[src/rtl/isqrt_iterative.sv]
// Sequential integer square root: digit-by-digit restoring algorithm, one root bit per clock.
// Returns floor(sqrt(x)) and remainder x - root^2 behind valid/ready handshakes.
module isqrt_iterative #(
  parameter int IN_WIDTH = 32
) (
  input  logic                  clk,
  input  logic                  rst_n,
  input  logic                  in_valid,
  output logic                  in_ready,
  input  logic [IN_WIDTH-1:0]   in_data,
  output logic                  out_valid,
  input  logic                  out_ready,
  output logic [IN_WIDTH/2-1:0] out_root,
  output logic [IN_WIDTH/2:0]   out_rem,
  output logic                  busy
);
  localparam int RW = IN_WIDTH / 2;
  localparam int CW = $clog2(RW);

  generate
    if ((IN_WIDTH % 2) != 0 || IN_WIDTH < 4) begin : g_bad_width
      $error("isqrt_iterative: IN_WIDTH must be even and >= 4");
    end
  endgenerate

  typedef enum logic [1:0] {IDLE, CALC, DONE} state_t;

  state_t              state_reg, state_next;
  logic [IN_WIDTH-1:0] x_reg;
  logic [RW+1:0]       rem_reg;
  logic [RW-1:0]       root_reg;
  logic [CW-1:0]       cnt_reg;

  logic [RW+3:0]       rem_shift, trial;
  logic [RW+1:0]       rem_step;
  logic [RW-1:0]       root_step;
  logic                fits;

  // One restoring step: bring down the next two radicand bits and try 4*root+1.
  always_comb begin
    rem_shift = {rem_reg, x_reg[IN_WIDTH-1 -: 2]};
    trial     = {2'b00, root_reg, 2'b01};
    fits      = (rem_shift >= trial);
    rem_step  = (RW+2)'(fits ? rem_shift - trial : rem_shift);
    root_step = {root_reg[RW-2:0], fits};
  end

  assign in_ready  = (state_reg == IDLE) && rst_n;
  assign out_valid = (state_reg == DONE);
  assign busy      = (state_reg != IDLE);

  always_ff @(posedge clk or negedge rst_n) begin
    if (!rst_n) begin
      state_reg <= IDLE;
    end else begin
      state_reg <= state_next;
    end
  end

  always_comb begin
    state_next = state_reg;
    case (state_reg)
      IDLE:    if (in_valid) state_next = CALC;
      CALC:    if (cnt_reg == '0) state_next = DONE;
      DONE:    if (out_ready) state_next = IDLE;
      default: state_next = IDLE;
    endcase
  end

  always_ff @(posedge clk or negedge rst_n) begin
    if (!rst_n) begin
      x_reg    <= '0;
      rem_reg  <= '0;
      root_reg <= '0;
      cnt_reg  <= '0;
      out_root <= '0;
      out_rem  <= '0;
    end else begin
      case (state_reg)
        IDLE: begin
          if (in_valid) begin
            x_reg    <= in_data;
            rem_reg  <= '0;
            root_reg <= '0;
            cnt_reg  <= CW'(RW - 1);
          end
        end
        CALC: begin
          x_reg    <= {x_reg[IN_WIDTH-3:0], 2'b00};
          rem_reg  <= rem_step;
          root_reg <= root_step;
          // Final remainder is bounded by 2*root, so RW+1 bits always suffice.
          if (cnt_reg == '0) begin
            out_root <= root_step;
            out_rem  <= (RW+1)'(rem_step);
          end else begin
            cnt_reg <= cnt_reg - CW'(1);
          end
        end
        default: ;
      endcase
    end
  end
endmodule
[config.mk]
export PLATFORM = asap7
export DESIGN_NAME = isqrt_iterative
export DESIGN_NICKNAME = d
export VERILOG_FILES = /design/src/rtl/isqrt_iterative.sv
export SDC_FILE = /design/constraint.sdc
export NUM_CORES = 1
export LEC_CHECK = 0
export ABC_AREA = 0
export BUFFER_PORTS_ARGS = -buffer_cell BUFx2_ASAP7_75t_R
export CORE_UTILIZATION = 60
export CORNER = WC
export DETAILED_ROUTE_END_ITERATION = 8
export GPL_ROUTABILITY_DRIVEN = 0
export PLACE_DENSITY = 0.87
export SLEW_MARGIN = 20
export SYNTH_ARGS = -nofsm -noshare
export SYNTH_HDL_FRONTEND = slang
export SYNTH_SLANG_ARGS = --single-unit
[constraint.sdc]
# times in ps, capacitances in fF
create_clock -name clk -period 780 [get_ports clk]
set_input_delay 39 -clock clk [delete_from_list [all_inputs] [get_ports clk]]
set_output_delay 39 -clock clk [all_outputs]
set_load 1 [all_outputs]
[asap7_excerpts/config.mk]
# From asap7/config.mk (excerpt)
# The design's config.mk overrides what is set with ?=.
export DONT_USE_CELLS          = *x1p*_ASAP7* *xp*_ASAP7*
export DONT_USE_CELLS          += SDF* ICG*
export PLACE_DENSITY ?= 0.60
export MIN_ROUTING_LAYER       ?= M2
export MIN_CLK_ROUTING_LAYER   ?= M4
export MAX_ROUTING_LAYER       ?= M7
[asap7_excerpts/tech.lef]
# From asap7/lef/asap7_tech_1x_201209.lef (excerpt)
LAYER M2
  TYPE ROUTING ;
  DIRECTION HORIZONTAL ;
  WIDTH 0.018 ;
  PITCH 0.045 0.036 ;
END M2
LAYER M3
  TYPE ROUTING ;
  DIRECTION VERTICAL ;
  PITCH 0.036 ;
  WIDTH 0.018 ;
END M3
LAYER M4
  TYPE ROUTING ;
  DIRECTION HORIZONTAL ;
  PITCH 0.048 ;
  WIDTH 0.024 ;
END M4
LAYER M5
  TYPE ROUTING ;
  DIRECTION VERTICAL ;
  PITCH 0.048 ;
  WIDTH 0.024 ;
END M5
LAYER M6
  TYPE ROUTING ;
  DIRECTION HORIZONTAL ;
  PITCH 0.064 ;
  WIDTH 0.032 ;
END M6
LAYER M7
  TYPE ROUTING ;
  DIRECTION VERTICAL ;
  PITCH 0.064 ;
  WIDTH 0.032 ;
  TYPE ROUTING ;
  DIRECTION VERTICAL ;
END M7
# From asap7/lef/asap7sc7p5t_28_R_1x_220121a.lef (excerpt)
SITE asap7sc7p5t
  CLASS CORE ;
  SIZE 0.054 BY 0.270 ;
END asap7sc7p5t
[asap7_excerpts/setRC.tcl]
# From asap7/setRC.tcl (excerpt)
# kohm/um and fF/um, for estimates until the routed wires are extracted.
set_layer_rc -layer M2 -resistance 4.62311E-02 -capacitance 1.84542E-01
set_layer_rc -layer M3 -resistance 3.63251E-02 -capacitance 1.53955E-01
set_layer_rc -layer M4 -resistance 2.03083E-02 -capacitance 1.89434E-01
set_layer_rc -layer M5 -resistance 1.93005E-02 -capacitance 1.71593E-01
set_layer_rc -layer M6 -resistance 1.18619E-02 -capacitance 1.76146E-01
set_layer_rc -layer M7 -resistance 1.25311E-02 -capacitance 1.47030E-01
set_wire_rc -signal -resistance 3.23151E-02 -capacitance 1.73323E-01
set_wire_rc -clock -resistance 5.13971E-02 -capacitance 1.44549E-01
[asap7_excerpts/cells.lib]
/* Parts of the Liberty data used for synthesis and timing (excerpt, values as in the source).
   Cells: for some kinds of gate, the type with the most instances after synthesis of the first run.
   Some cells of the worst setup path after layout of the first run are included. Some of that
   path's arcs have their delay table, in full. Where several tables fit an arc's edges, the slowest
   sets its delay; tables that set no delay on this path are left out. Further tables are examples,
   with their first few index points only. All files have the units and conditions of the first.
   Other cells, attributes and tables are omitted. */
/* asap7/lib/NLDM/asap7sc7p5t_AO_RVT_SS_nldm_211120.lib.gz */
library (asap7sc7p5t_AO_RVT_SS_nldm_211120) {
  delay_model : table_lookup;
  capacitive_load_unit (1,ff);
  leakage_power_unit : "1pW";
  time_unit : "1ps";
  voltage_unit : "1V";
  input_threshold_pct_fall : 50;
  input_threshold_pct_rise : 50;
  nom_temperature : 100;
  nom_voltage : 0.63;
  output_threshold_pct_fall : 50;
  output_threshold_pct_rise : 50;
  slew_lower_threshold_pct_fall : 10;
  slew_lower_threshold_pct_rise : 10;
  slew_upper_threshold_pct_fall : 90;
  slew_upper_threshold_pct_rise : 90;
  operating_conditions (PVT_0P63V_100C) {
    process : 1;
    temperature : 100;
    voltage : 0.63;
  }
  lu_table_template (delay_template_7x7_x1) {
    variable_1 : input_net_transition;
    variable_2 : total_output_net_capacitance;
  }
  cell (AO21x2_ASAP7_75t_R) {
    area : 0.10206;
    pin (Y) {
      direction : output;
      function : "(A1 * A2) + (B)";
      timing () {
        related_pin : "A2";
        timing_sense : positive_unate;
        timing_type : combinational;
        cell_rise (delay_template_7x7_x1) {
          index_1 ("5, 10, 20, 40, 80, 160, 320");
          index_2 ("1.44, 2.88, 5.76, 11.52, 23.04, 46.08, 92.16");
          values ( \
            "29.2561, 35.0156, 45.091, 63.985, 101.076, 174.937, 322.461", \
            "30.8623, 36.6639, 46.7387, 65.6354, 102.738, 176.552, 324.034", \
            "34.1196, 39.844, 49.9204, 68.8349, 105.937, 179.806, 327.33", \
            "40.4318, 46.1308, 56.1774, 75.0412, 112.165, 186.048, 333.577", \
            "50.1129, 56.0026, 66.2054, 85.094, 122.195, 196.065, 343.613", \
            "63.6053, 69.4848, 80.0407, 98.9546, 136.114, 209.82, 357.257", \
            "81.7048, 88.4968, 99.2418, 118.255, 155.463, 229.616, 377.345" \
          );
        }
      }
    }
    pin (A1) {
      direction : input;
      capacitance : 0.514953;
    }
    pin (A2) {
      direction : input;
      capacitance : 0.529686;
    }
    pin (B) {
      direction : input;
      capacitance : 0.530288;
    }
  }
}
/* asap7/lib/NLDM/asap7sc7p5t_INVBUF_RVT_SS_nldm_220122.lib.gz */
library (asap7sc7p5t_INVBUF_RVT_SS_nldm_211120) {
  power_lut_template (power_template_7x7_x1) {
    variable_1 : input_transition_time;
    variable_2 : total_output_net_capacitance;
  }
  cell (BUFx2_ASAP7_75t_R) {
    area : 0.0729;
    leakage_power () {
      value : 1885.9;
    }
    pin (Y) {
      direction : output;
      function : "A";
    }
    pin (A) {
      direction : input;
      capacitance : 0.5065;
    }
  }
  cell (INVx1_ASAP7_75t_R) {
    area : 0.04374;
    leakage_power () {
      value : 707.158;
    }
    pin (Y) {
      direction : output;
      function : "!A";
      internal_power () {
        related_pin : "A";
        rise_power (power_template_7x7_x1) {
          index_1 ("5, 10");
          index_2 ("0.72, 1.44, 2.88");
          values ( \
            "0.0958784, 0.0973585, 0.0984107", \
            "0.0931376, 0.0952473, 0.0964876" \
          );
        }
      }
    }
    pin (A) {
      direction : input;
      capacitance : 0.578766;
    }
  }
}
/* asap7/lib/NLDM/asap7sc7p5t_OA_RVT_SS_nldm_211120.lib.gz */
library (asap7sc7p5t_OA_RVT_SS_nldm_211120) {
  lu_table_template (delay_template_7x7_x1) {
    variable_1 : input_net_transition;
    variable_2 : total_output_net_capacitance;
  }
  cell (OAI22x1_ASAP7_75t_R) {
    area : 0.1458;
    pin (Y) {
      direction : output;
      function : "(!A1 * !A2) + (!B1 * !B2)";
      timing () {
        related_pin : "B2";
        timing_sense : negative_unate;
        timing_type : combinational;
        when : "(A1 * A2 * !B1)";
        cell_rise (delay_template_7x7_x1) {
          index_1 ("5, 10, 20, 40, 80, 160, 320");
          index_2 ("0.72, 1.44, 2.88, 5.76, 11.52, 23.04, 46.08");
          values ( \
            "17.6772, 22.3749, 31.5162, 49.8177, 86.336, 159.267, 305.025", \
            "18.9897, 23.6786, 32.9529, 51.2652, 87.7583, 160.708, 306.467", \
            "21.9911, 26.6105, 35.9896, 54.3224, 90.6809, 163.766, 309.42", \
            "27.8868, 33.1101, 42.398, 60.7225, 97.0654, 169.92, 315.593", \
            "35.8354, 42.7211, 54.273, 73.6625, 110.118, 182.87, 327.724", \
            "46.125, 55.226, 70.5963, 96.1358, 136.715, 209.265, 354.239", \
            "60.4224, 72.1848, 92.2308, 125.768, 178.752, 261.712, 406.584" \
          );
        }
      }
    }
    pin (A1) {
      direction : input;
      capacitance : 0.986373;
    }
    pin (A2) {
      direction : input;
      capacitance : 1.12479;
    }
    pin (B1) {
      direction : input;
      capacitance : 0.900174;
    }
    pin (B2) {
      direction : input;
      capacitance : 1.03847;
    }
  }
}
/* asap7/lib/NLDM/asap7sc7p5t_SEQ_RVT_SS_nldm_220123.lib */
library (asap7sc7p5t_SEQ_RVT_SS_nldm_220123) {
  power_lut_template (passive_power_template_7x1) {
    variable_1 : input_transition_time;
  }
  cell (DFFASRHQNx1_ASAP7_75t_R) {
    area : 0.37908;
    leakage_power () {
      value : 4004.39;
    }
    pin (QN) {
      direction : output;
      function : "IQN";
    }
    pin (CLK) {
      direction : input;
      capacitance : 0.433982;
      internal_power () {
        when : "(!D * !RESETN * !SETN * !QN)";
        rise_power (passive_power_template_7x1) {
          index_1 ("5, 10");
          values ( \
            "0.212268, 0.210696" \
          );
        }
      }
    }
    pin (D) {
      direction : input;
      capacitance : 0.527811;
    }
    pin (RESETN) {
      direction : input;
      capacitance : 0.704025;
    }
    pin (SETN) {
      direction : input;
      capacitance : 1.02641;
    }
    ff (IQN,IQNN) {
      clear : "!SETN";
      clocked_on : "CLK";
      next_state : "!D";
      preset : "!RESETN";
    }
  }
}
/* asap7/lib/NLDM/asap7sc7p5t_SIMPLE_RVT_SS_nldm_211120.lib.gz */
library (asap7sc7p5t_SIMPLE_RVT_SS_nldm_211120) {
  lu_table_template (delay_template_7x7_x1) {
    variable_1 : input_net_transition;
    variable_2 : total_output_net_capacitance;
  }
  cell (NAND2x1_ASAP7_75t_R) {
    area : 0.08748;
    leakage_power () {
      value : 1019.9;
    }
    pin (Y) {
      direction : output;
      function : "(!A) + (!B)";
    }
    pin (A) {
      direction : input;
      capacitance : 0.924899;
    }
    pin (B) {
      direction : input;
      capacitance : 0.924444;
    }
  }
  cell (XNOR2x1_ASAP7_75t_R) {
    area : 0.17496;
    pin (Y) {
      direction : output;
      function : "(A * B) + (!A * !B)";
      timing () {
        related_pin : "B";
        timing_sense : positive_unate;
        timing_type : combinational;
        when : "A";
        cell_rise (delay_template_7x7_x1) {
          index_1 ("5, 10, 20, 40, 80, 160, 320");
          index_2 ("0.72, 1.44, 2.88, 5.76, 11.52, 23.04, 46.08");
          values ( \
            "27.8404, 31.0826, 36.6567, 46.559, 65.3336, 102.284, 175.972", \
            "29.1746, 32.4205, 38.011, 47.9249, 66.7036, 103.682, 177.37", \
            "31.7014, 34.9456, 40.5336, 50.4616, 69.2539, 106.236, 179.924", \
            "36.5161, 39.725, 45.3417, 55.3445, 74.032, 111.18, 184.709", \
            "44.2024, 47.5741, 53.3591, 63.5841, 82.5014, 119.483, 193.185", \
            "55.515, 59.0825, 65.1423, 75.5109, 94.629, 131.97, 205.54", \
            "71.4965, 75.5286, 82.0283, 92.8316, 112.211, 149.469, 223.86" \
          );
        }
      }
    }
    pin (A) {
      direction : input;
      capacitance : 1.3931;
    }
    pin (B) {
      direction : input;
      capacitance : 1.40192;
    }
  }
}
======== Word level (Yosys, flattened, before mapping) ========
Index checks and enable logic that the tools add are counted.
word-level totals
  register bits after elaboration ......... 105
  input port bits ......................... 36
  output and inout bits ................... 36
  word-level logic and storage cells ...... 39
operators by class
  add/sub/neg operators ................... 2
  $lt $le $gt $ge ......................... 1
  equal/unequal tests ..................... 6
  muxes and demuxes ....................... 14
  reduce and logical (&&, ||, !) cells .... 9
operators by type and width
  cell                                                                      number
  32-bit one-hot mux with 2 select lines                                    1
  18-bit two-way mux                                                        2
  18-bit one-hot mux with 2 select lines                                    1
  32-bit two-way mux                                                        1
  16-bit one-hot mux with 2 select lines                                    1
  20-bit by 18-bit greater-or-equal comparator with 1-bit output            1
  18-bit subtractor                                                         1
  16-bit two-way mux                                                        1
  4-bit two-way mux                                                         2
  4-bit one-hot mux with 2 select lines                                     1
  2-bit two-way mux                                                         3
  2-bit inequality test (second input constant)                             3
  2-bit one-hot mux with 3 select lines                                     1
  3-bit AND reduction                                                       2
  4-bit zero test                                                           1
  2-bit AND reduction                                                       2
  2-bit nonzero test                                                        2
  4-bit by 1-bit subtractor with 4-bit output (second input constant)       1
  2-bit by 1-bit == test with 1-bit output (second input constant)          1
  2-bit == test (second input constant)                                     1
  2-bit zero test                                                           1
  2-bit by 1-bit inequality test with 1-bit output (second input constant)  1
  1-bit logical AND                                                         1

======== Logic depth before layout (Yosys ltp) ========
Gate-level depths: netlist of the first run.
  word-level depth ........................ 3
  mapped depth ............................ 12
  depth with buffers taken out ............ 11

======== Worst setup path after synthesis of the first run ========
OpenSTA, ideal clock, no wires.
  path kind ............................... register to register
  from .................................... reg root_reg[11]
  to ...................................... reg rem_reg[13]
  setup time .............................. 40.0 ps
  arrival ................................. 551.0 ps
  required time ........................... 740.0 ps
  path slack .............................. 189.1 ps
  cell stages (with the launch flop) ...... 11
  path buffers ............................ 1
  clock period less this slack ............ 590.9 ps
  path through ............................ DFFASRHQNx1 XNOR2x2 AND4x1 AND4x1 OA31x2 AO211x2 AO21x2 BUFx2 AND2x2 XNOR2x2 OAI22x1
between the ends
  word-level cells in the longest chain between the ends .. 3
  elaborated cells on any way between the ends .. 4
  those cells by class .................... 1 x add/sub; 1 x order compare; 2 x mux
ends and longest elaborated chain
  item                                                                                                        RTL line  source
  from (decl)                                                                                                 31        logic [RW-1:0] root_reg;
  from (signal assigned)                                                                                      91        root_reg <= root_step;
  18-bit subtractor / 20-bit by 18-bit greater-or-equal comparator with 1-bit output (equally long branches)  44, 43
  18-bit two-way mux *                                                                                        44        rem_step = (RW+2)'(fits ? rem_shift - trial : rem_shift);
  18-bit one-hot mux with 2 select lines *                                                                    79        case (state_reg)
  to (signal assigned)                                                                                        90        rem_reg <= rem_step;
  to (decl)                                                                                                   30        logic [RW+1:0] rem_reg;
Mark *: on every way between the ends. The rest lies on a longest branch, timed or not.
A chain may end at the register's enable or synchronous reset.

======== Worst setup path after layout of the first run ========
  from .................................... reg root_reg[13]
  to ...................................... reg rem_reg[15]
The elaborated chain is that of the path after synthesis.

======== The excerpt's cells in the synthesized netlist of the first run ========
instances and area
  cell                           number  area (µm²)
  DFFASRHQNx1                    105     39.803
  INVx1                          90      3.937
  NAND2x1                        45      3.937
  BUFx2                          40      2.916
  OAI22x1                        21      3.062
  XNOR2x1                        5       0.875
  AO21x2                         1       0.102
  types not in the excerpt (31)  267     32.047
  all cells                      574     86.678

======== Slew, load and delay along the final worst setup path of the first run ========
Loads are pin plus wire capacitance. Wire resistance can move a delay away from a plain table lookup.
start of the path
  path kind ............................... register to register
  launch clock arrival .................... 95.9 ps
arcs
  cell         timing arc  edges         wire delay to the input (ps)  input transition (ps)  fanout  output load (fF)  cell delay (ps)  output arrival (ps)
  DFFASRHQNx1  CLK -> QN   rise -> rise  0.0                           43.1                   7       7.55              144.3            240.2
  XNOR2x1      B -> Y      rise -> rise  0.9                           129.6                  3       2.70              59.8             301.0
  AND4x1       D -> Y      rise -> rise  0.4                           65.2                   2       1.60              61.0             362.3
  AND4x1       A -> Y      rise -> rise  0.1                           36.1                   1       0.66              46.7             409.1
  OA31x2       B1 -> Y     rise -> rise  0.1                           21.8                   1       1.04              42.8             452.0
  AO211x2      B -> Y      rise -> rise  0.1                           18.3                   2       1.72              37.8             489.9
  AO21x2       A2 -> Y     rise -> rise  0.2                           22.8                   25      18.39             89.9             580.0
  INVx1        A -> Y      rise -> fall  3.6                           145.4                  6       4.11              66.9             650.5
  OA21x2       A1 -> Y     fall -> fall  0.2                           78.3                   2       2.25              55.0             705.7
  OAI22x1      B2 -> Y     fall -> rise  0.2                           23.7                   1       0.76              23.3             729.2
at the end point
  arrival ................................. 729.3 ps
  required time ........................... 840.4 ps
  path slack .............................. 111.1 ps

==> results of run 1 <==
-- final cells by class --
type | count | area [µm²]
clock buffer | 14 | 1.648
clock inverter | 1 | 0.08748
fill | 686 | 40.84
inverter | 90 | 3.937
multi-input combinational | 329 | 38.81
sequential | 105 | 39.80
tap | 88 | 2.566
tie | 105 | 4.593
timing repair buffer | 131 | 10.13
-- worst max-delay path: cells and delay by family (launching register included) --
kind                      cells  cell delay [ps]
AOI/OAI and AO/OA             5              249
buffers and inverters         1               67
xor gates and xnor gates      1               60
DFF                           1              144
and+or+nand+nor               2              108
-- power by group --
group | total, mW | leakage, nW | internal, mW | switching [mW]
clock network | 0.0686 | 29.9 | 0.0305 | 0.0381
registers | 0.276 | 250 | 0.219 | 0.0563
logic | 0.553 | 582 | 0.300 | 0.252
-- cell families after synthesis --
logic type	count (synthesis)
adders and majority gates	9
DFF	105
buffers and inverters	139
xor gates and xnor gates	39
and+or+nand+nor	119
other	1
AOI/OAI and AO/OA	162
-- cell usage in the layout, fill, tap and decap left out, drive strengths merged, types with 2 or more instances in the layout --
cell       instances
BUF              145
DFFASRHQN        105
TIEHI            105
INV               91
NAND2             45
XNOR2             37
AOI21             28
AND2              24
OA21              23
OA211             23
OAI22             21
NOR2              16
AO21              16
AO222             14
AO32              13
AND4              11
AND3              10
OR3                9
MAJ                8
AO22               5
OAI21              5
AO221              4
OA31               3
OR2                3
AO211              2
XOR2               2
-- per-stage QoR --
step | setup slack (ps) | utilization | total power, mW | hold slack, ps
2_1_floorplan | 189.1 | - | 0.7754 | 10.75
3_3_place_gp | 140.9 | 0.6713 | 0.8077 | 73.49
3_5_place_dp | 123.9 | 0.6750 | 0.8242 | 74.32
4_1_cts | 119.3 | 0.7071 | 0.8942 | 0.1298
5_1_grt | 91.75 | 0.7132 | 0.9313 | 1.145
6_report | 111.1 | 0.7132 | 0.8972 | 4.567
-- worst min-delay path by stage --
stage | cells past startpoint | start | end | slack [ps]
after detailed placement | 2 | in_data[1] | x_reg[1] | 74
after global placement | 2 | in_data[0] | x_reg[0] | 73
after floorplan | 0 | rst_n | cnt_reg[0] | 11
after global routing | 3 | in_data[30] | x_reg[30] | 1
final | 3 | rst_n | out_root[6] | 5
after CTS | 3 | in_data[31] | x_reg[31] | 0.1
-- repair_timing --
| item | 4_1_cts | 5_1_grt |
|---|---|---|
| hold endpoints to repair | 71 | 12 |
| setup endpoints to repair | 0 | 0 |
| hold buffers | 38 | 12 |
-- routing by layer --
layer  wire length, µm  global-route usage  share of wire  vias to the layer above
M1                   -                   -              -                     2212
M7                   0                   0              0                        -
M3                 913              0.2362           0.54                      441
M5                  43             0.02695          0.026                        0
M4                 183             0.02602           0.11                       48
M6                   0                   0              0                        0
M2                 536              0.2312           0.32                     3327
==> impl_results.md, run 1 <==
- Final count of negative-setup-slack endpoints: 0
- Setup crit end kind: register
- Global-route wire length before repair: 2713 µm
- Setup crit start kind: register
- Internal reg-to-reg setup slack: roughly 110 ps
- Count of cells along the worst register-to-register path: 9
- MaxCap Viol Count: 0
- CP arrival: around 730 ps
- Area enclosed by the die boundary: between 150 and 200 µm²
- Maximum clock skew at final layout: 6.811 ps
- Leading register cell type out of synthesis: DFFASRHQNx1
- Netlist area before placement: 86.68 µm²
- Via count: 6028
- Register clock-pin slew on the reported worst setup and hold paths: between 40 and 50 ps
- Adder-cell share of the synthesized area: 0.01447
- Async set-or-reset flop fraction in the synthesized netlist: 1.000
- Leakage: ~860 nW
- Maximum clock path buffer count: 2
- Crit Reg-Reg Startpoint: root_reg[13]
- Clock tree sinks: between 100 and 150
- H-tree levels: 3
- Number of global-route vias before repair: 5632
- Post-detailed-placement cell area: 96.13 µm²
- Top achievable clock speed: 1495 MHz
- Final std cells w/o fill: 863
- Run status: finished clean
- Final worst path period need: 668.9 ps
- Required time at the worst-slack endpoint: 840 ps
- Number of design-rule violations left by the first detailed-router iteration: 195
- Detailed-route vias per instance: 6.985
- # IOs: just over 70
- Pwr Density: 8833 nW/µm²
- Area inside the core boundary: 142.4 µm²
- TritonCTS clock tree: built
- Fraction of synthesized cell area taken by the top area cell type: 0.4592
- Mean Syn Cell Area: 0.1510 µm²
- Maximum cell stage delay along the critical path: ~140 ps
- Dpl hpwl: 1161 µm
- Most frequent cells after synthesis: 105 x DFFASRHQNx1, 90 x INVx1, 45 x NAND2x1
- Most used cell along the critical path: AND4x1
- DRT antenna net count: 0
- Area Growth Syn to Fin: 17.19%
- Critical path destination: rem_reg[15]
- Final WL: 1676 µm
- Number of flip-flops in the largest register: 32
- Synthesized-area fraction occupied by xor and xnor cells: 0.07300
- Pin count of the biggest net entering global routing: 39
- Cells after Synth: approximately 570
- Worst path cell trace: XNOR2x1, AND4x1, AND4x1, OA31x2, AO211x2, AO21x2, INVx1, OA21x2, OAI22x1
- Effective utilization at floorplan: 0.6086
- Cell type contributing the most total cell area after synthesis: DFFASRHQNx1
- Area share of and/or/nand/nor cells after synthesis: 0.1228
- Total of buffers placed on input and output ports: 71
- Slowest-stage cell, CP: DFFASRHQNx1
- Share of the synthesized area in compound gates (AO/OA/AOI/OAI): 0.2375
- Hold violation count in the final report: 0
- Critical Path Fanout Max: 25
- Routed wire length per instance: 1.942 µm
- Setup total negative slack: 0 ps
- Post-synthesis register bit count: ~110
- Share of cells above drive strength 1: 0.3665
- Number of antenna diodes: 0
- Dominant combinational cell family by area after synthesis: compound AO/OA/AOI/OAI gates
- CTS root buffer: BUFx4
- Class of the tightest hold or removal check: primary input to async pin
- Global-route congestion overflow total: 0
- Total setup buffers inserted after CTS: 0
- Total non-filler cell area in the finished layout: roughly 100 µm²
- Placed instance count: roughly 800
- Period utilization: 0.8576
- Peak VDD IR: about 2800 µV
- Die X: about 14 µm
- Reg2reg end: rem_reg[15]
- Main area contributors after synthesis: DFFASRHQNx1 46%, XNOR2x2 5.9%, INVx1 4.5%
- Fin nets: 808
- FP Rows: 44
- Worst setup path startpoint: root_reg[13]
- Latest clock arrival within the worst-skew pair: 97 ps
- Remaining routing DRC violations: 0
- Chip Height: 14.02 µm
- Total GRT Usage: 0.1072
- Path type of the worst setup path: register to register
- DRT Pass-1 Iters: 4
- Slew @ Worst Pin: 197.1 ps
- Max Transition Viols Final: 0
- Share of synthesized area occupied by flip-flops and latches: 0.4592
- RSZ-0062 raised after global routing: false
- Number of warnings reported in the yosys synthesis log: 1
- Cell with the most instances after synthesis: DFFASRHQNx1
- Number of buffers created by CTS: 9
- Number of distinct library cells after synthesis: 38
- Remaining max-slew budget at the tightest pin: 0.3840
No activity file was read; power rests on OpenSTA's default activity.
==> run 2: changes to the inputs <==
--- a/config.mk
+++ b/config.mk
@@ -7,11 +7,11 @@
 export LEC_CHECK = 0
 export ABC_AREA = 0
 export BUFFER_PORTS_ARGS = -buffer_cell BUFx2_ASAP7_75t_R
-export CORE_UTILIZATION = 60
+export CORE_UTILIZATION = 29
 export CORNER = WC
 export DETAILED_ROUTE_END_ITERATION = 8
 export GPL_ROUTABILITY_DRIVEN = 0
-export PLACE_DENSITY = 0.87
+export PLACE_DENSITY = 0.51
 export SLEW_MARGIN = 20
 export SYNTH_ARGS = -nofsm -noshare
 export SYNTH_HDL_FRONTEND = slang
==> run 2 against run 1 <==
  * Combinational power hardly changed
  * Clock power grew 9.0%
  * Design area increased by 2.3%
  * Flip-flop and latch count unchanged
  * Non-clock buffer count increased by 8
  * Sequential power hardly changed
  * Count of clock-buffer cells in the layout shrank 5
  * Critical path depth unchanged
  * Wire length grew 6.8%
  * Global-route usage down 4.7 points
  * Register-to-register slack improved by 5 ps
  * Critical endpoint unchanged
  * Largest cell class unchanged
  * Largest power group unchanged
==> impl_results.md, run 2 (synthesis results as in run 1) <==
- Run status: finished clean
- Worst path depth: 9
- # IOs: 72
- Cell-internal power: 0.5413 mW
- Total non-filler cell area in the finished layout: 103.9 µm²
- Share of total power in combinational logic: 0.613
- Final WL: ~1800 µm
- CTS root buffer: BUFx4
- Final critical-path setup slack: roughly 120 ps
- Dpl hpwl: about 1200 µm
- Switching share of total power: 0.3957
- Number of design-rule violations left by the first detailed-router iteration: 183
- Required time at the worst-slack endpoint: 850 ps
- Total routed wire length on the M2 layer: 723 µm
- Pre-CTS WS: about 120 ps
- Pwr Density: 8634 nW/µm²
- Final std cells w/o fill: 910
- Setup crit end kind: register
- Buffering stage count on the worst path with inverters included: 1
- Remaining max-slew budget at the tightest pin: 0.2662
- TritonCTS clock tree: built
- H-tree levels: 3
- FP Rows: 63
- Global-route congestion overflow total: 0
- Number of flip-flops in the largest register: 32
- Fill cells: 1412
- Setup total negative slack: 0 ps
- Final worst path period need: ~660 ps
- M4 routed wirelength: 102 µm
- Maximum clock path buffer count: 2
- Effective utilization at floorplan: 0.2958
- Slowest-stage cell, CP: DFFASRHQNx1
- Area enclosed by the die boundary: 372.0 µm²
- Slew @ Worst Pin: 234.8 ps
- RSZ-0062 raised after global routing: false
- Die X: 19.29 µm
- Placed instance count: 838
- Worst path cell trace: XNOR2x1, AND4x1, OA31x2, OA31x2, AO211x2, AO21x2, INVx1, OA21x2, OAI22x1
- Peak VDD IR: 1920 µV
- Share of cells above drive strength 1: 0.3737
- Sequential cell fraction of total power: 0.304
- Path type of the worst setup path: register to register
- Top achievable clock speed: around 1500 MHz
- Post-detailed-placement cell area: 97.13 µm²
- Maximum clock skew at final layout: 10.79 ps
- Hold violation count in the final report: 0
- Clock tree sinks: 105
- Maximum cell stage delay along the critical path: 147 ps
- Number of global-route vias before repair: ~5600
- Routed wire length per instance: 1.967 µm
- Total of buffers placed on input and output ports: 71
- Number of buffers created by CTS: 9
- Chip Height: 19.29 µm
- Detailed-route vias per instance: 6.490
- Max Transition Viols Final: 0
- Setup crit start kind: register
- MaxCap Viol Count: 0
- Number of cells on the worst hold path: 5
- Area Growth Syn to Fin: 19.88%
- Most common cell after layout, fill and taps aside: BUFx2
- Sw power: 0.3550 mW
- DRT Pass-1 Iters: 3
- Most used cell along the critical path: OA31x2
- Latest clock arrival within the worst-skew pair: 105 ps
- Pin count of the biggest net entering global routing: 64
- Period utilization: 0.8511
- DRT antenna net count: 0
- Area inside the core boundary: about 300 µm²
- Number of antenna diodes: 0
- Cell family with the largest share of critical-path delay: compound AO/OA/AOI/OAI gates
- WL M3: between 900 and 1000 µm
- Class of the tightest hold or removal check: primary input to register
- Total GRT Usage: 0.06024
- Commonest cells after routing, fill and taps aside: 132 x BUFx2, 105 x DFFASRHQNx1, 105 x TIEHIx1
- Via count: 5906
- Fin nets: about 800
- Critical Path Fanout Max: 25
- Global-route wire length before repair: 2832 µm
- Remaining routing DRC violations: 0
- Final count of negative-setup-slack endpoints: 0
- CP arrival: 733 ps
- Leakage: 863.9 nW
- Register clock-pin slew on the reported worst setup and hold paths: between 50 and 60 ps
- Count of cells along the worst register-to-register path: 9
- Part of the total power dissipated in the clock network: 0.083
run 2: cell count changes in the layout (fill, tap and decap cells not counted), moves of 2 or more:
cell	change
BUFx5	+2
BUFx12f	-2
BUFx3	-3
BUFx2	+8
CKINVDCx8	+2
BUFx10	-2
CKINVDCx6p67	+2
run 2: timing repair:
action | 4_1_cts | 5_1_grt
hold buffers | 55 | 1
endpoints found under the hold margin | 75 | 1
endpoints found under the setup margin | 0 | 0
setup buffers | 0 | 0
run 2: path summary, 6_finish.rpt:
| path | from | to | slack (ps) |
|---|---|---|---|
| max | root_reg[5] | rem_reg[15] | 116 |
| min | in_data[3] | x_reg[3] | 8 |
| max reg2reg | root_reg[5] | rem_reg[15] | 116 |
| min reg2reg | rem_reg[0] | rem_reg[0] | 81 |
| max in group asynchronous | rst_n | x_reg[13] | 662 |
| min in group asynchronous | rst_n | out_root[6] | 12 |
run 2: area by class of cell:
type                    count  area, µm²  share of cell area
tie cells                 105      4.593             0.04420
flip-flops and latches    105      39.80              0.3830
inverters                  90      3.937             0.03788
well taps                 126      3.674             0.03536
multi-input cells         329      38.81              0.3735
repair buffers            139      10.47              0.1007
clock inverters             7      1.706             0.01642
clock buffers               9     0.9185            0.008840
run 2: per-layer routing:
metal / track usage / part of all wire / up-vias
M1: - / - / 2229
M2: 0.1350 / 0.40 / 3412
M3: 0.1273 / 0.52 / 215
M4: 0.01915 / 0.057 / 48
M5: 0.01124 / 0.018 / 2
M6: 0 / 0 / 0
M7: 0 / 0 / -
run 2: worst min-delay path, cell delays in order:
cell,delay [ps]
BUFx2,23
BUFx2,27
NAND2x1,15
OA211x2,34
AOI21x1,11
run 2: power groups by stage:
stage / combinational, mW / clock [mW] / sequential, mW
after floorplan: 0.515 / 0 / 0.260
after global placement: 0.547 / 0 / 0.278
after detailed placement: 0.551 / 0 / 0.277
after CTS: 0.556 / 0.0763 / 0.273
after global routing: 0.581 / 0.0807 / 0.278
final: 0.550 / 0.0748 / 0.273
run 2: per-stage QoR:
| step | utilization | hold slack [ps] | power, mW |
|---|---|---|---|
| 2_1_floorplan | - | 10.75 | 0.7754 |
| 3_3_place_gp | 0.3306 | 71.55 | 0.8251 |
| 6_report | 0.3546 | 8.342 | 0.8971 |
| 5_1_grt | 0.3546 | 3.788 | 0.9394 |
| 3_5_place_dp | 0.3315 | 71.70 | 0.8276 |
| 4_1_cts | 0.3544 | 2.578 | 0.9051 |
==> run 3: changes to the inputs <==
--- a/config.mk
+++ b/config.mk
@@ -7,6 +7,7 @@
 export LEC_CHECK = 0
 export ABC_AREA = 0
 export BUFFER_PORTS_ARGS = -buffer_cell BUFx2_ASAP7_75t_R
+export CORE_MARGIN = 2
 export CORE_UTILIZATION = 29
 export CORNER = WC
 export DETAILED_ROUTE_END_ITERATION = 8
==> run 3 against run 2 <==
  * Cell count decreased by 0.33%
  * Non-clock buffer count decreased by 3
  * Register-to-register slack about the same
  * First-iteration DRC count decreased by 24%
  * Count of clock-buffer cells in the layout increased by 1
  * Die area increased by 22%
  * Worst setup slack improved by 0.39 ps
  * Critical path depth unchanged
  * Maximum frequency about the same
  * Clock skew decreased by 1.6 ps
  * Sequential power about the same
==> impl_results.md, run 3 (synthesis results as in run 1) <==
- Run status: finished clean
- Share of total power in combinational logic: 0.610
- Crit Reg-Reg Startpoint: root_reg[5]
- CP arrival: 759 ps
- Clock tree sinks: 105
- Die X: 21.29 µm
- Effective utilization at floorplan: 0.2958
- Latest clock arrival within the worst-skew pair: 103 ps
- Setup crit start kind: register
- Part of the total power dissipated in the clock network: 0.082
- Worst setup path startpoint: root_reg[5]
- Global routing M2 resource utilization: 0.1151
- H-tree levels: 3
- Period utilization: 0.8506
- Sw power: 0.3531 mW
- Peak VDD IR: 2292 µV
- PostCTS Resize Cnt: 0
- Hold violation count in the final report: 0
- Global-route wire length before repair: just under 3000 µm
- Remaining max-slew budget at the tightest pin: 0.2585
- Top achievable clock speed: 1507 MHz
- Most common cell after layout, fill and taps aside: BUFx2
- Total of buffers placed on input and output ports: 71
- Area Growth Syn to Fin: 18.96%
- Setup crit end kind: register
- Number of design-rule violations left by the first detailed-router iteration: 139
- Final count of negative-setup-slack endpoints: 0
- Path type of the worst setup path: register to register
- Share of cells above drive strength 1: 0.3713
- Routed wire length per instance: 2.111 µm
- Sequential cell fraction of total power: 0.308
- FP Rows: 63
- Detailed-route vias per instance: about 6.5
- Area enclosed by the die boundary: 453.2 µm²
- Final worst path period need: ~660 ps
- CTS root buffer: BUFx4
- Number of global-route vias before repair: 5393
- Fin Hold WS: 5.447 ps
- Chip Height: 21.29 µm
- DRT antenna net count: 0
- MaxCap Viol Count: 0
- M4 usage in global routing: 0.01570
- Area inside the core boundary: 293.0 µm²
- Maximum cell stage delay along the critical path: 146 ps
- Dpl hpwl: 1351 µm
- Global-route congestion overflow total: 0
- Switching share of total power: 0.3940
- Number of antenna diodes: 0
- Max Transition Viols Final: 0
- Critical path destination: rem_reg[14]
- Maximum clock path buffer count: 2
- Final critical-path setup slack: 116.5 ps
- Total setup buffers inserted after CTS: 0
- Required time at the worst-slack endpoint: 876 ps
- Number of flip-flops in the largest register: 32
- Slowest-stage cell, CP: DFFASRHQNx1
- Register clock-pin slew on the reported worst setup and hold paths: 52 ps
- RSZ-0062 raised after global routing: false
- Setup total negative slack: 0 ps
- # IOs: 72
- Leakage: 855.0 nW
- Peak-usage layer in the global routing report: M2
- Cell-internal power: 0.5423 mW
- DRT Pass-1 Iters: 4
- Total GRT Usage: 0.05102
- Final WL: approximately 1900 µm
- Number of buffers created by CTS: 9
- Internal reg-to-reg setup slack: 117 ps
- TritonCTS clock tree: built
- Fin nets: 813
- Pwr Density: 8692 nW/µm²
- Global-route M3 utilization: 0.1069
- Pin count of the biggest net entering global routing: 56
- Maximum clock skew at final layout: 9.215 ps
- Critical Path Fanout Max: 25
- Worst path cell trace: XNOR2x1, AND4x1, OA31x2, OA31x2, AO211x2, AO21x2, INVx1, AO32x1, OR3x1
- Via count: 5915
- Commonest cells after routing, fill and taps aside: 131 x BUFx2, 105 x DFFASRHQNx1, 105 x TIEHIx1
- Count of cells along the worst register-to-register path: 9
- Reg2reg end: rem_reg[14]
- Remaining routing DRC violations: 0
- Class of the tightest hold or removal check: primary input to async pin
- Most used cell along the critical path: OA31x2
- Slew @ Worst Pin: 237.3 ps
- Pre-CTS WS: ~120 ps
==> run 3: worst min path at each step <==
stage	from	endpoint
floorplan	rst_n	cnt_reg[0]
global placement	rst_n	out_rem[9]
detailed placement	rst_n	out_rem[9]
CTS	in_data[0]	x_reg[0]
global route	rst_n	out_rem[7]
finish	rst_n	out_root[5]
==> run 3: metal layers <==
metal  part of all wire  vias up  wire, µm
M7                    0        -         0
M6                    0        0         0
M5                0.021        0        40
M4                0.062       45       119
M3                 0.51      220       970
M2                 0.41     3423       784
M1                    -     2227         -
==> run 3: stage by stage <==
step / total power, mW / instance area [µm²] / instances / utilization
finish: 0.8962 / 103.1 / 907 / 0.3519
global route: 0.9383 / 103.1 / 907 / 0.3519
CTS: 0.9044 / 103.0 / 905 / 0.3514
detailed placement: 0.8289 / 96.99 / 837 / 0.3310
global placement: 0.8267 / 96.99 / 837 / 0.3310
floorplan: 0.7754 / 91.23 / 678 / -
==> run 3: final cells by class <==
type,instances,area (µm²)
Timing Repair Buffer,136,10.10
Inverter,90,3.937
Fill cell,1453,189.9
Sequential cell,105,39.80
Clock inverter,6,1.064
Clock buffer,10,1.123
Tap cell,126,3.674
Tie cell,105,4.593
Multi-Input combinational cell,329,38.81
==> run 3: critical path, delay by kind of cell, from the launching register on <==
kind / cells / cell delay (ps)
AO/OA/AOI/OAI: 5 / 283
flip-flops: 1 / 146
AND/OR/NAND/NOR: 2 / 98
buffers and inverters: 1 / 68
XOR/XNOR: 1 / 61
==> run 3: power by group through the flow <==
stage | clock network [mW] | logic, mW | registers (mW)
2_1_floorplan | 0 | 0.515 | 0.260
3_3_place_gp | 0 | 0.546 | 0.281
3_5_place_dp | 0 | 0.549 | 0.280
4_1_cts | 0.0753 | 0.553 | 0.277
5_1_grt | 0.0787 | 0.578 | 0.282
6_report | 0.0733 | 0.547 | 0.276
==> run 3: repair_timing <==
action                                  4_1_cts  5_1_grt
endpoints found under the setup margin        0        0
hold buffers                                 52        2
hold endpoints to repair                     52        2
